`src/rtl/svfloat_normalizer_pipe.sv`:
```
// svfloat_normalizer_pipe
//   Pipelined normalize / round / pack stage that sits behind an arithmetic
//   core (add, mul, fma). The input value is d_man * 2^(d_exp - frac). It is
//   normalized, aligned for gradual underflow when tiny, rounded in one of
//   five IEEE-754 modes, and packed as {sign, exponent, mantissa}. The block
//   also produces the {NV, DZ, OF, UF, NX} exception flags.
//
//   Pipeline: stages = 2 puts leading-one detect, normalize and denormal
//   alignment in stage 1, and rounding and packing in stage 2. Any other
//   value of stages builds a single stage that does both. The whole pipe
//   advances together whenever in_ready is high.
//
//   Optional feature: define SVFLOAT_NORM_FTZ_EN to flush tiny results to a
//   signed zero with UF and NX set. No denormal shifter is built in that case.
//
// Ports
//   clk, rst            clock, asynchronous active-high reset
//   in_valid / in_ready input handshake (in_ready = !out_valid || out_ready)
//   is_nan/is_inf/is_zero  overrides, priority nan > inf > zero
//   rm                  0 RNE, 1 RTZ, 2 RDN, 3 RUP, 4 RMM, others RNE
//   d_sign, d_exp, d_man   sign, signed unbiased exponent, unsigned mantissa
//   out_valid/out_ready output handshake
//   res                 packed float {sign, exponent, mantissa}
//   flags               {NV, DZ, OF, UF, NX}; NV and DZ are always 0
module svfloat_normalizer_pipe #(
  parameter int exp_width = 8,
  parameter int man_width = 23,
  parameter int ewidth    = 10,
  parameter int width     = 50,
  parameter int frac      = 46,
  parameter int stages    = 2
) (
  input  logic                         clk,
  input  logic                         rst,
  input  logic                         in_valid,
  output logic                         in_ready,
  input  logic                         is_inf,
  input  logic                         is_nan,
  input  logic                         is_zero,
  input  logic [2:0]                   rm,
  input  logic                         d_sign,
  input  logic [ewidth-1:0]            d_exp,
  input  logic [width-1:0]             d_man,
  output logic                         out_valid,
  input  logic                         out_ready,
  output logic [exp_width+man_width:0] res,
  output logic [4:0]                   flags
);

  // Exponent arithmetic runs two bits wider than d_exp, so it cannot wrap.
  localparam int xw   = ewidth + 2;
  localparam int lw   = $clog2(width);
  localparam int mw1  = man_width + 1;
  localparam int kmax = man_width + 2;
  localparam int shw  = width + kmax;
  localparam int bias = (1 << (exp_width - 1)) - 1;

  localparam logic [xw-1:0] emin_x = xw'(1 - bias);
  localparam logic [xw-1:0] bias_x = xw'(bias);
  localparam logic [xw-1:0] frac_x = xw'(frac);
  localparam logic [xw-1:0] einf_x = xw'((1 << exp_width) - 1);

  localparam logic [1:0] k_fin  = 2'd0;
  localparam logic [1:0] k_zero = 2'd1;
  localparam logic [1:0] k_inf  = 2'd2;
  localparam logic [1:0] k_nan  = 2'd3;

  localparam logic [2:0] rm_rtz = 3'd1;
  localparam logic [2:0] rm_rdn = 3'd2;
  localparam logic [2:0] rm_rup = 3'd3;
  localparam logic [2:0] rm_rmm = 3'd4;

  // bexp is the biased exponent before rounding; it is 0 for tiny values.
  typedef struct packed {
    logic            sign;
    logic [2:0]      rm;
    logic [1:0]      kind;
    logic            tiny;
    logic [xw-1:0]   bexp;
    logic [mw1-1:0]  mant;
    logic            g;
    logic            s;
  } norm_t;

  logic [lw-1:0]   lead_s;
  logic [lw-1:0]   nshift_s;
  logic [width-1:0] norm_s;
  logic [xw-1:0]   exp_s;
  logic            tiny_s;
  logic [shw-1:0]  vec_s;
  norm_t           s1_s;

  // Leading-one detect: index of the highest set bit of d_man.
  always_comb begin
    lead_s = '0;
    for (int i = 0; i < width; i++) begin
      lead_s = d_man[i] ? lw'(i) : lead_s;
    end
  end

  // Move the leading one to the top bit and find the exponent of that bit.
  always_comb begin
    nshift_s = lw'(width - 1) - lead_s;
    norm_s   = d_man << nshift_s;
    exp_s    = {{2{d_exp[ewidth-1]}}, d_exp} + xw'(lead_s) - frac_x;
    tiny_s   = $signed(exp_s) < $signed(emin_x);
  end

`ifdef SVFLOAT_NORM_FTZ_EN
  // Tiny values get flushed at pack time, so the bits stay unshifted.
  always_comb begin
    vec_s = {norm_s, {kmax{1'b0}}};
  end
`else
  logic [xw-1:0] dk_s;
  logic [4:0]    kcap_s;

  // Denormal alignment: shift right by (emin - exp). The shift saturates at
  // kmax, because by then every significant bit lies in the sticky field.
  always_comb begin
    dk_s = emin_x - exp_s;
    if (!tiny_s) begin
      kcap_s = 5'd0;
    end else if (dk_s > xw'(kmax)) begin
      kcap_s = 5'(kmax);
    end else begin
      kcap_s = dk_s[4:0];
    end
    vec_s = {norm_s, {kmax{1'b0}}} >> kcap_s;
  end
`endif

  // Classify the beat and split the aligned bits into mantissa, guard and sticky.
  always_comb begin
    s1_s.sign = d_sign;
    s1_s.rm   = rm;
    s1_s.tiny = tiny_s;
    s1_s.bexp = tiny_s ? {xw{1'b0}} : (exp_s + bias_x);
    s1_s.mant = vec_s[shw-1 -: mw1];
    s1_s.g    = vec_s[shw-1-mw1];
    s1_s.s    = |vec_s[shw-2-mw1:0];
    if (is_nan) begin
      s1_s.kind = k_nan;
    end else if (is_inf) begin
      s1_s.kind = k_inf;
    end else if (is_zero || (d_man == {width{1'b0}})) begin
      s1_s.kind = k_zero;
    end else begin
      s1_s.kind = k_fin;
    end
  end

  logic  adv_s;
  logic  v2_s;
  norm_t p_s;

  assign in_ready = !out_valid || out_ready;
  assign adv_s    = in_ready;

  generate
    if (stages == 2) begin : g_two
      logic  v1_r;
      norm_t p1_r;

      // Stage-1 register: holds the normalized beat while the pipe is stalled.
      always_ff @(posedge clk or posedge rst) begin
        if (rst) begin
          v1_r <= 1'b0;
          p1_r <= '0;
        end else if (adv_s) begin
          v1_r <= in_valid;
          if (in_valid) begin
            p1_r <= s1_s;
          end
        end
      end

      assign v2_s = v1_r;
      assign p_s  = p1_r;
    end else begin : g_one
      assign v2_s = in_valid;
      assign p_s  = s1_s;
    end
  endgenerate

  logic                         inc_s;
  logic                         to_inf_s;
  logic                         nx_s;
  logic                         flush_s;
  logic [mw1:0]                 mrnd_s;
  logic [xw-1:0]                exp_r_s;
  logic [man_width-1:0]         fr_s;
  logic [exp_width+man_width:0] res_s;
  logic [4:0]                   flags_s;

`ifdef SVFLOAT_NORM_FTZ_EN
  assign flush_s = p_s.tiny;
`else
  assign flush_s = 1'b0;
`endif

  // Decode the round increment, and whether an overflow saturates to infinity.
  always_comb begin
    case (p_s.rm)
      rm_rtz: begin
        inc_s    = 1'b0;
        to_inf_s = 1'b0;
      end
      rm_rdn: begin
        inc_s    = p_s.sign & (p_s.g | p_s.s);
        to_inf_s = p_s.sign;
      end
      rm_rup: begin
        inc_s    = !p_s.sign & (p_s.g | p_s.s);
        to_inf_s = !p_s.sign;
      end
      rm_rmm: begin
        inc_s    = p_s.g;
        to_inf_s = 1'b1;
      end
      default: begin
        inc_s    = p_s.g & (p_s.s | p_s.mant[0]);
        to_inf_s = 1'b1;
      end
    endcase
  end

  // Apply the increment. A carry out bumps the exponent (the mantissa field
  // wraps to 0 by itself). A denormal that rounds up into the hidden bit
  // becomes the minimum normal, with biased exponent 1.
  always_comb begin
    nx_s   = p_s.g | p_s.s;
    mrnd_s = {1'b0, p_s.mant} + {{mw1{1'b0}}, inc_s};
    fr_s   = mrnd_s[man_width-1:0];
    if (p_s.tiny) begin
      exp_r_s = {{(xw-1){1'b0}}, mrnd_s[man_width]};
    end else begin
      exp_r_s = p_s.bexp + {{(xw-1){1'b0}}, mrnd_s[mw1]};
    end
  end

  // Choose the packed result and flags: overrides, flush, overflow or finite.
  always_comb begin
    res_s   = '0;
    flags_s = 5'b00000;
    case (p_s.kind)
      k_nan: begin
        res_s = {p_s.sign, {exp_width{1'b1}}, 1'b1, {(man_width-1){1'b0}}};
      end
      k_inf: begin
        res_s = {p_s.sign, {exp_width{1'b1}}, {man_width{1'b0}}};
      end
      k_zero: begin
        res_s = {p_s.sign, {(exp_width+man_width){1'b0}}};
      end
      default: begin
        if (flush_s) begin
          res_s   = {p_s.sign, {(exp_width+man_width){1'b0}}};
          flags_s = 5'b00011;
        end else if ($signed(exp_r_s) >= $signed(einf_x)) begin
          flags_s = 5'b00101;
          if (to_inf_s) begin
            res_s = {p_s.sign, {exp_width{1'b1}}, {man_width{1'b0}}};
          end else begin
            res_s = {p_s.sign, {(exp_width-1){1'b1}}, 1'b0, {man_width{1'b1}}};
          end
        end else begin
          res_s   = {p_s.sign, exp_r_s[exp_width-1:0], fr_s};
          flags_s = {3'b000, p_s.tiny & nx_s, nx_s};
        end
      end
    endcase
  end

  // Output register: takes a new result each time the pipe advances.
  always_ff @(posedge clk or posedge rst) begin
    if (rst) begin
      out_valid <= 1'b0;
      res       <= '0;
      flags     <= 5'b00000;
    end else if (adv_s) begin
      out_valid <= v2_s;
      if (v2_s) begin
        res   <= res_s;
        flags <= flags_s;
      end
    end
  end

endmodule
```
`config.mk`:
```
export PLATFORM = ihp-sg13g2
export DESIGN_NAME = svfloat_normalizer_pipe
export DESIGN_NICKNAME = d
export VERILOG_FILES = /design/src/rtl/svfloat_normalizer_pipe.sv
export SDC_FILE = /design/constraint.sdc
export NUM_CORES = 1
export LEC_CHECK = 0
export CORE_UTILIZATION = 72
export DETAILED_ROUTE_END_ITERATION = 10
export DONT_BUFFER_PORTS = 1
export GPL_TIMING_DRIVEN = 1
export PLACE_DENSITY = 0.88
export RECOVER_POWER = 100
export SYNTH_ARGS = -nofsm -noshare
export SYNTH_HDL_FRONTEND = slang
export SYNTH_SLANG_ARGS = --single-unit
```
`constraint.sdc`:
```
create_clock -name clk -period 11.45 [get_ports clk]
set_input_delay 2.29 -clock clk [delete_from_list [all_inputs] [get_ports clk]]
set_output_delay 2.29 -clock clk [all_outputs]
set_load 0.05 [all_outputs]
```
# Word-level counts from Yosys, hierarchy flattened
# Cells that the tools add are included.
totals:
  register_bits: 84
  inputBits: 71
  out_inout_bits: 39
  word_cells: 109
classes:
  n_addsub: 7
  order_cmp: 3
  eq_ne: 7
  shifts: 2
  n_mux: 63
  bitwise: 6
  reduce_logical: 9
ops:
  columns: ["op", "count"]
  rows:
  - ["$mux W6", 18]
  - ["$pmux W31 S3", 1]
  - ["$mux W5", 18]
  - ["$shr A75 B5 Y75", 1]
  - ["$logic_not A50 Y1", 1]
  - ["$reduce_or A50 Y1", 1]
  - ["$shl A50 B6 Y50", 1]
  - ["$mux W4", 8]
  - ["$mux W31", 1]
  - ["$add A24 B1 Y25", 1]
  - ["$mux W12", 2]
  - ["$mux W24", 1]
  - ["$mux W3", 6]
  - ["$add A12 B1 Y12", 1]
  - ["$add A12 B7 Y12 const B", 1]
  - ["$ge A12 B9 Y1 const B", 1]
  - ["$gt A12 B5 Y1 const B", 1]
  - ["$lt A12 B8 Y1 const B", 1]
  - ["$sub A11 B7 Y12 const B", 1]
  - ["$sub A12 B12 Y12 const A", 1]
  - ["$add A10 B7 Y11", 1]
  - ["$mux W2", 4]
  - ["$eq A3 B2 Y1 const B", 2]
  - ["$sub A6 B6 Y6 const A", 1]
  - ["other kinds (13)", 22]

# Longest topological paths before layout
# Gate-level depths: netlist (run 1).
logic_depth:
  depth_word: 57
  ltp_mapped: 30
  depth_no_buf: 18

# Least setup slack after synthesis (run 1)
# Ideal clock, no wire load.
synth_path:
  path_type: "input-to-reg"
  startpoint: "in d_man[47]"
  endpoint: "reg g_two.p1_r[0] in the netlist's numbering"
  setup_ns: 0.139
  t_arrival_ns: 5.360
  t_required_ns: 11.311
  path_slack_ns: 5.951
  path_stages: 27
  path_buffers: 9
  cell_sequence: "buf_4 -> nor4_2 -> buf_4 -> and4_1 -> o21ai_1 -> buf_4 -> nor2b_2 -> buf_8 -> xnor2_1 -> buf_4 -> or3_1 -> buf_4 -> nor2b_1 -> a221oi_1 -> xnor2_1 -> buf_8 -> or3_1 -> mux2_1 -> buf_4 -> nor2_2 -> buf_8 -> mux4_1 -> a221oi_1 -> mux2_1 -> nand4_1 -> nor4_2 -> a221oi_1"
synth_via:
  elab_chain_len: 11
synth_lines:
  columns: ["element", "line", "source"]
  rows:
  - ["start: declaration", "43", "input logic [width-1:0] d_man,"]
  - ["$mux W6 (3 in series)", "97", "lead_s = d_man[i] ? lw'(i) : lead_s;"]
  - ["$add A10 B7 Y11", "105", "exp_s = {{2{d_exp[ewidth-1]}}, d_exp} + xw'(lead_s) - frac_x;"]
  - ["$sub A11 B7 Y12", "105", null]
  - ["$sub A12 B12 Y12", "121", "dk_s = emin_x - exp_s;"]
  - ["$gt A12 B5 Y1", "124", "end else if (dk_s > xw'(kmax)) begin"]
  - ["$mux W5", "124", null]
  - ["$mux W5", "122", "if (!tiny_s) begin"]
  - ["$shr A75 B5 Y75 (*)", "129", "vec_s = {norm_s, {kmax{1'b0}}} >> kcap_s;"]
  - ["$reduce_or A50 Y1 (*)", "141", "s1_s.s = |vec_s[shw-2-mw1:0];"]
  - ["end signal: assignment", "173", "p1_r <= s1_s;"]
  - ["end: declaration", "163", "norm_t p1_r;"]
# Every way passes the cells marked *; elsewhere a longest branch is shown, timed or not.
# A chain may end at the register's enable or synchronous reset.

# Worst setup path after layout (run 1)
# Same ends and word-level chain as after synthesis.

==> impl_results.md, run 1 <==
- Synth cell count leaders: nand2_1 (169), mux2_1 (119), o21ai_1 (107)
- P&R area growth vs syn: -6.13%
- Cell taking the most area after synthesis: dfrbpq_1
- CP max stage delay: 0.52 ns
- Cts repair resizes: 0
- Delay-heaviest family, CP: simple AND/OR/NAND/NOR gates
- CP bufs+invs: 4
- Hold Path Class: flop to flop
- Initial Util: 0.735
- Metal3 routed WL: 20400 um
- Final Skew: 0.00959 ns
- Chip width: 212 um
- PortBufs: 0
- Avg WL per Cell: 34.0 um
- Metal2 usage: 0.400
- Synth top area share: 0.174
- Clk Latency, worst-skew pair: 0.30 ns
- CP max-delay cell: nor4_1
- Max-fanout violation count: 1
- Peak VDD IR: 0.975 mV
- Worst-margin pin slew: 0.633 ns
- Layout Cells excl Fill: 1524
- TritonCTS clock tree: built
- Setup violators final: 0
- # rows: 46
- Vias: 12617
- Status: finished with violations
- First drt pass iteration count: 5
- CTS HTree Levels: 4
- Final Cycle Share: 0.616
- Hold-fix buffers, CTS: 0
- Grt Metal3 use: 0.197
- Die height: 212 um
- Slew Viols, Final: 0
- CTS sink count: 80
- Area after DPL: 20400 um2
- Final Util: 0.690
- Dpl cells: 1507
- CP Class: input port to flop
- # Post-CTS Setup Buffers: 0
- Failing checks: fanout limit
- Pin count of the biggest net entering global routing: 17
- Worst Setup End Kind: flop
- Avg Inst Size Synth: 13.7 um2
- GR peak layer: Metal2
- FF+latch count, synth: 80
- Unique masters post-synth: 43
- Boundary pin count: 110
- First DRT Iteration DRCs: 1472
- Yosys Warn Count: 1
- WL Metal2: 23900 um
- WP data arrival: 7.21 ns
- Tap Cells: 0
- Hold Fails Final Rpt: 0
- GRT Resource Usage Total: 0.150
- RePlAce Congestion: 0.656
- Via density: 8.28
- RSZ-0062 raised after global routing: false
- Vias in the first global route: 11540
- Design Area, Final: 21100 um2
- Achievable frequency: 142 MHz
- Core Area: 30600 um2
- Max Root-Sink Buffers: 2
- Antenna cells: 0
- First-pass GRT wire length: 80000 um
- Gate Count Post-Synth: 1647
- Crit start category: input port
- Power per Cell Area: 59.3 nW/um2
- Metal4 global-route usage: 0.0309
- Routed wl Metal4: 7490 um
- Drt total wl: 51800 um
- CP Cell Sequence: nor4_1, and4_1, o21ai_1, nand2b_1, xnor2_1, nor2_2, a221oi_1, o21ai_1, mux2_1, xnor2_1, mux2_1, a221oi_1, buf_1, buf_1, buf_1, buf_1, mux2_1, nor3_1, a21o_1, nand3_1, nor4_1, a221oi_1
- Clk pin slew, worst setup/hold paths: 0.03 ns
- DRC Markers: 0
- Sequential area share after synthesis: 0.174
- Area contributors post-synth: dfrbpq_1 (17%), mux4_1 (11%), mux2_1 (9.6%)
- Die ar.: 44900 um2
- Synth Flop Type: dfrbpq_1
- Count leader, synth: nand2_1
- GR Overflow Total: 0
- Synthesized area: 22500 um2
- Worst path most repeated cell: buf_1
- Layout Nets: 1597
- Clock root buffer: buf_8
- Max-cap violations: 0
- Critical path required time: 11.62 ns
- Dpl hpwl: 42400 um
- Worst-path maximum fanout: 8
- Worst rel slew slack: 0.748
- Leakage: 0.720 uW
- Fraction of layout cells with a size suffix above 1: 0.0322
- Total CTS buffers: 17
- # fillers: 1437
- Initial antenna violation count: 0
- Setup TNS: 0 ns
- Crit path time final: 7.05 ns
- Routed Antenna Nets: 0
==> layout by cell type (no fill, tap or decap), types with 65 or more instances in the layout <==
master and instances:
a22oi_1 69, dfrbpq_1 80, nand2_1 169, inv_1 74, o21ai_1 107, mux4_1 65, buf_1 125, mux2_1 120
nor2_1 85, a21oi_1 89
==> layer usage <==
metal,vias up,part of all wire
Metal5,-,0.0015
Metal4,20,0.14
Metal3,1008,0.39
Metal2,5878,0.46
Metal1,5711,-
==> tightest hold or removal path: stages, from the launching register on <==
cell and delay [ns]:
dfrbpq_1 0.19, nand2_1 0.04, o21ai_1 0.04
==> power breakdown <==
group	switching, uW	internal, uW
Sequential	58.7	445
Clock	84.4	209
Combinational	262	194
Total	405	848
==> final timing paths <==
check	startpoint	end	slack (ns)	cells after the start
setup / recovery	d_man[47]	g_two.p1_r[0]	4.40	22
hold / removal	g_two.p1_r[17]	g_two.p1_r[17]	0.30	2
setup reg to reg	g_two.p1_r[0]	res[15]	7.02	20
hold reg to reg	g_two.p1_r[17]	g_two.p1_r[17]	0.30	2
max in group asynchronous	rst	g_two.p1_r[5]	7.78	7
min in group asynchronous	rst	res[28]	2.24	1
==> sequential cells by signal, indices dropped and copies added, names as in the netlist <==
signal,cells
g_two.p1_r,43
res,32
flags,3
g_two.v1_r,1
out_valid,1
==> per-stage QoR <==
stage	hold WS, ns	total power [uW]	setup WS (ns)
after floorplan	0.272	899	5.95
after global placement	0.284	932	4.59
after detailed placement	0.298	946	4.39
after CTS	0.307	1240	4.71
after global routing	0.325	1310	4.06
final	0.304	1250	4.40
==> kinds of logic (layout without fill, tap and decap cells) <==
group / count (synthesis) / in the layout / share of synthesized area
mux: 185 / 185 / 0.207
other cells: 1 / 2 / 0.000322
compound gates: 372 / 372 / 0.177
buf+inv: 340 / 216 / 0.152
xor+xnor: 60 / 60 / 0.0387
flops: 80 / 80 / 0.174
simple gates: 609 / 609 / 0.251
==> area by class of cell <==
type | instances | area [um2] | area share
clock buffers | 17 | 749 | 0.0355
inverters | 74 | 403 | 0.0191
multi-input cells | 1226 | 15100 | 0.716
flip-flops and latches | 80 | 3920 | 0.185
tie cells | 2 | 14.5 | 0.000687
repair buffers | 125 | 907 | 0.0429
Note: power is estimated with default switching activity, not from simulation.
==> run 2, diff against run 1 <==
--- a/config.mk
+++ b/config.mk
@@ -5,11 +5,11 @@
 export SDC_FILE = /design/constraint.sdc
 export NUM_CORES = 1
 export LEC_CHECK = 0
-export CORE_UTILIZATION = 72
+export CORE_UTILIZATION = 67
 export DETAILED_ROUTE_END_ITERATION = 10
 export DONT_BUFFER_PORTS = 1
 export GPL_TIMING_DRIVEN = 1
-export PLACE_DENSITY = 0.88
+export PLACE_DENSITY = 0.83
 export RECOVER_POWER = 100
 export SYNTH_ARGS = -nofsm -noshare
 export SYNTH_HDL_FRONTEND = slang
==> constraint.sdc (replaced) <==
create_clock -name clk -period 6.9 [get_ports clk]
set_input_delay 1.38 -clock clk [delete_from_list [all_inputs] [get_ports clk]]
set_output_delay 1.38 -clock clk [all_outputs]
set_load 0.05 [all_outputs]
==> impl_results.md, run 2 (same netlist as run 1, synthesis figures left out) <==
- Status: finished with violations
- Failing checks: fanout limit
- Setup TNS: 0 ns (unchanged)
- Max Root-Sink Buffers: 2 (unchanged)
- PnR Total Power: 2070 uW (+65%)
- Most used cells in the layout excluding fill and tap cells: nand2_1 (169), mux2_1 (120), buf_1 (117)
- Antenna cells: 0 (unchanged)
- Routed Antenna Nets: 0 (unchanged)
- Critical path required time: 7.05 ns (-4.57 ns)
- Routed wl Metal4: 6860 um (-8.4%)
- Cts repair resizes: 0 (unchanged)
- Peak VDD IR: 2.64 mV (+170%)
- Max FFs per register: 43 (unchanged)
- Metal3 routed WL: 20500 um (+0.77%)
- Max-cap violations: 0 (unchanged)
- GR Overflow Total: 0 (unchanged)
- Worst rel slew slack: 0.761 (+0.0133)
- RePlAce Congestion: 0.653 (-0.41%)
- Max-fanout violation count: 1 (unchanged)
- GRT Resource Usage Total: 0.139 (-0.0111)
- Via density: 8.20 (-0.99%)
- First DRT Iteration DRCs: 1396 (-5.2%)
- WL Metal2: 23300 um (-2.5%)
- Most flops, register: g_two.p1_r
- CP bufs+invs: 1 (-3)
- CP Class: input port to flop
- Comb power frac: 0.363 (about the same)
- Hold-fix buffers, CTS: 0 (unchanged)
- Sw power: 667 uW (+65%)
- Dpl hpwl: 41900 um (-1.3%)
- Final Cycle Share: 0.826
- # Post-CTS Setup Buffers: 0 (unchanged)
- Layout Cells excl Fill: 1516 (-0.52%)
- Switch share: 0.322 (-0.00124)
- Setup violators final: 0 (unchanged)
- CTS sink count: 80 (unchanged)
- Achievable frequency: 176 MHz
- Drt total wl: 50700 um (-2.1%)
- Layout Nets: 1589 (-0.50%)
- Chip width: 218 um (+3.1%)
- TritonCTS clock tree: built
- Initial Util: 0.678 (-0.0565)
- Boundary pin count: 110 (unchanged)
- Hold Fails Final Rpt: 0 (unchanged)
- Delay-heaviest family, CP: compound AO/OA/AOI/OAI gates
- Core Area: 33200 um2 (+8.3%)
- Area after DPL: 20400 um2 (-0.28%)
- Biggest regs: g_two.p1_r (43), res (32), flags (3)
- Sequential share of power: 0.402 (about the same)
- Clk Latency, worst-skew pair: 0.30 ns (about the same)
- P&R area growth vs syn: -6.40%
- Leakage: 0.864 uW (+20%)
- Clock root buffer: buf_8
- Hold Path Class: flop to flop
- Commonest non-fill, non-tap cell in the layout: nand2_1
- Worst Setup End Kind: flop
- Total CTS buffers: 17 (unchanged)
- Worst path most repeated cell: a221oi_1
- Design Area, Final: 21100 um2 (-0.29%)
- Vias in the first global route: 11495 (-0.39%)
- First-pass GRT wire length: 78800 um (-1.4%)
- Power per Cell Area: 98.4 nW/um2 (+66%)
- Final Skew: 0.0126 ns (+0.00297 ns)
- Slew Viols, Final: 0 (unchanged)
- First drt pass iteration count: 5 (unchanged)
- RSZ-0062 raised after global routing: false
- Crit path time final: 5.70 ns
- CP max stage delay: 0.48 ns (-0.04 ns)
- WP data arrival: 5.85 ns (-1.36 ns)
- Avg WL per Cell: 33.5 um (-1.6%)
- # rows: 48 (+4.3%)
- Clk pin slew, worst setup/hold paths: 0.03 ns (about the same)
- Clock power frac: 0.235 (about the same)
- CP Cell Sequence: nor4_1, and4_1, o21ai_1, nand2b_1, xnor2_1, nor2_2, a221oi_1, o21ai_1, mux2_1, xnor2_1, mux2_1, a221oi_1, buf_1, mux4_1, a221oi_1, mux2_1, nand4_1, nor4_2, a221oi_1
- P_int: 1410 uW (+66%)
- Worst-margin pin slew: 0.599 ns (-0.0334 ns)
- # fillers: 1741 (+21%)
- PortBufs: 0 (unchanged)
- Worst hold slack: 0.301 ns (-0.00338 ns)
- CTS HTree Levels: 4 (unchanged)
- Initial antenna violation count: 0 (unchanged)
- Pin count of the biggest net entering global routing: 17 (unchanged)
- Die ar.: 47600 um2 (+6.2%)
- Fraction of layout cells with a size suffix above 1: 0.0317 (-0.000490)
- Crit start category: input port
- DRC Markers: 0 (unchanged)
- Worst-path maximum fanout: 8 (unchanged)
- Tap Cells: 0 (unchanged)
- CP max-delay cell: nor4_1
- Vias: 12427 (-1.5%)
- Dpl cells: 1499 (-0.53%)
- Die height: 218 um (+3.1%)
- FF-to-FF setup slack: 2.75 ns (-4.27 ns)
-- run 2: cell count changes in the layout (fill, tap and decap cells not counted) --
cell     change
buf_1        -8
nor2b_1      +1
nor2b_2      -1
-- run 2: layer usage --
layer   part of all wire  up-vias  GRT usage
Metal1                 -     5701          -
Metal2              0.46     5813      0.360
Metal3              0.40      898      0.191
Metal4              0.14       15     0.0285
Metal5            0.0012        -          0
-- run 2: power by group through the flow --
stage / logic, uW / registers (uW) / clock network (uW)
final: 753 / 833 / 488
after global routing: 808 / 842 / 513
after CTS: 732 / 835 / 493
after detailed placement: 728 / 839 / 0
after global placement: 713 / 836 / 0
after floorplan: 680 / 812 / 0
-- run 2: final cells by class --
class                   instances  area, um2  area share
inverters                      74        403      0.0191
tie cells                       2       14.5    0.000689
clock buffers                  17        749      0.0356
flip-flops and latches         80       3920       0.186
repair buffers                117        849      0.0403
multi-input cells            1226      15100       0.718
-- run 2: worst reg2reg max path, delay by kind of cell, from the launching register on --
family | cells | stage delay (ns)
flops | 1 | 0.26
buf+inv | 2 | 0.35
compound gates | 3 | 0.68
simple gates | 14 | 2.76
-- run 2: per-stage QoR --
step / setup slack, ns / util
global route: 0.823 / 0.635
global placement: 1.28 / 0.613
finish: 1.20 / 0.635
CTS: 1.39 / 0.636
detailed placement: 1.08 / 0.613
floorplan: 2.31 / -
-- run 2: path summary, 6_finish.rpt --
check	start	endpoint	cells after the start
min in group asynchronous	rst	res[28]	1
min	g_two.p1_r[6]	g_two.p1_r[6]	2
max	d_man[47]	g_two.p1_r[0]	19
max reg2reg	g_two.p1_r[0]	res[14]	19
min reg2reg	g_two.p1_r[6]	g_two.p1_r[6]	2
max in group asynchronous	rst	g_two.p1_r[5]	5
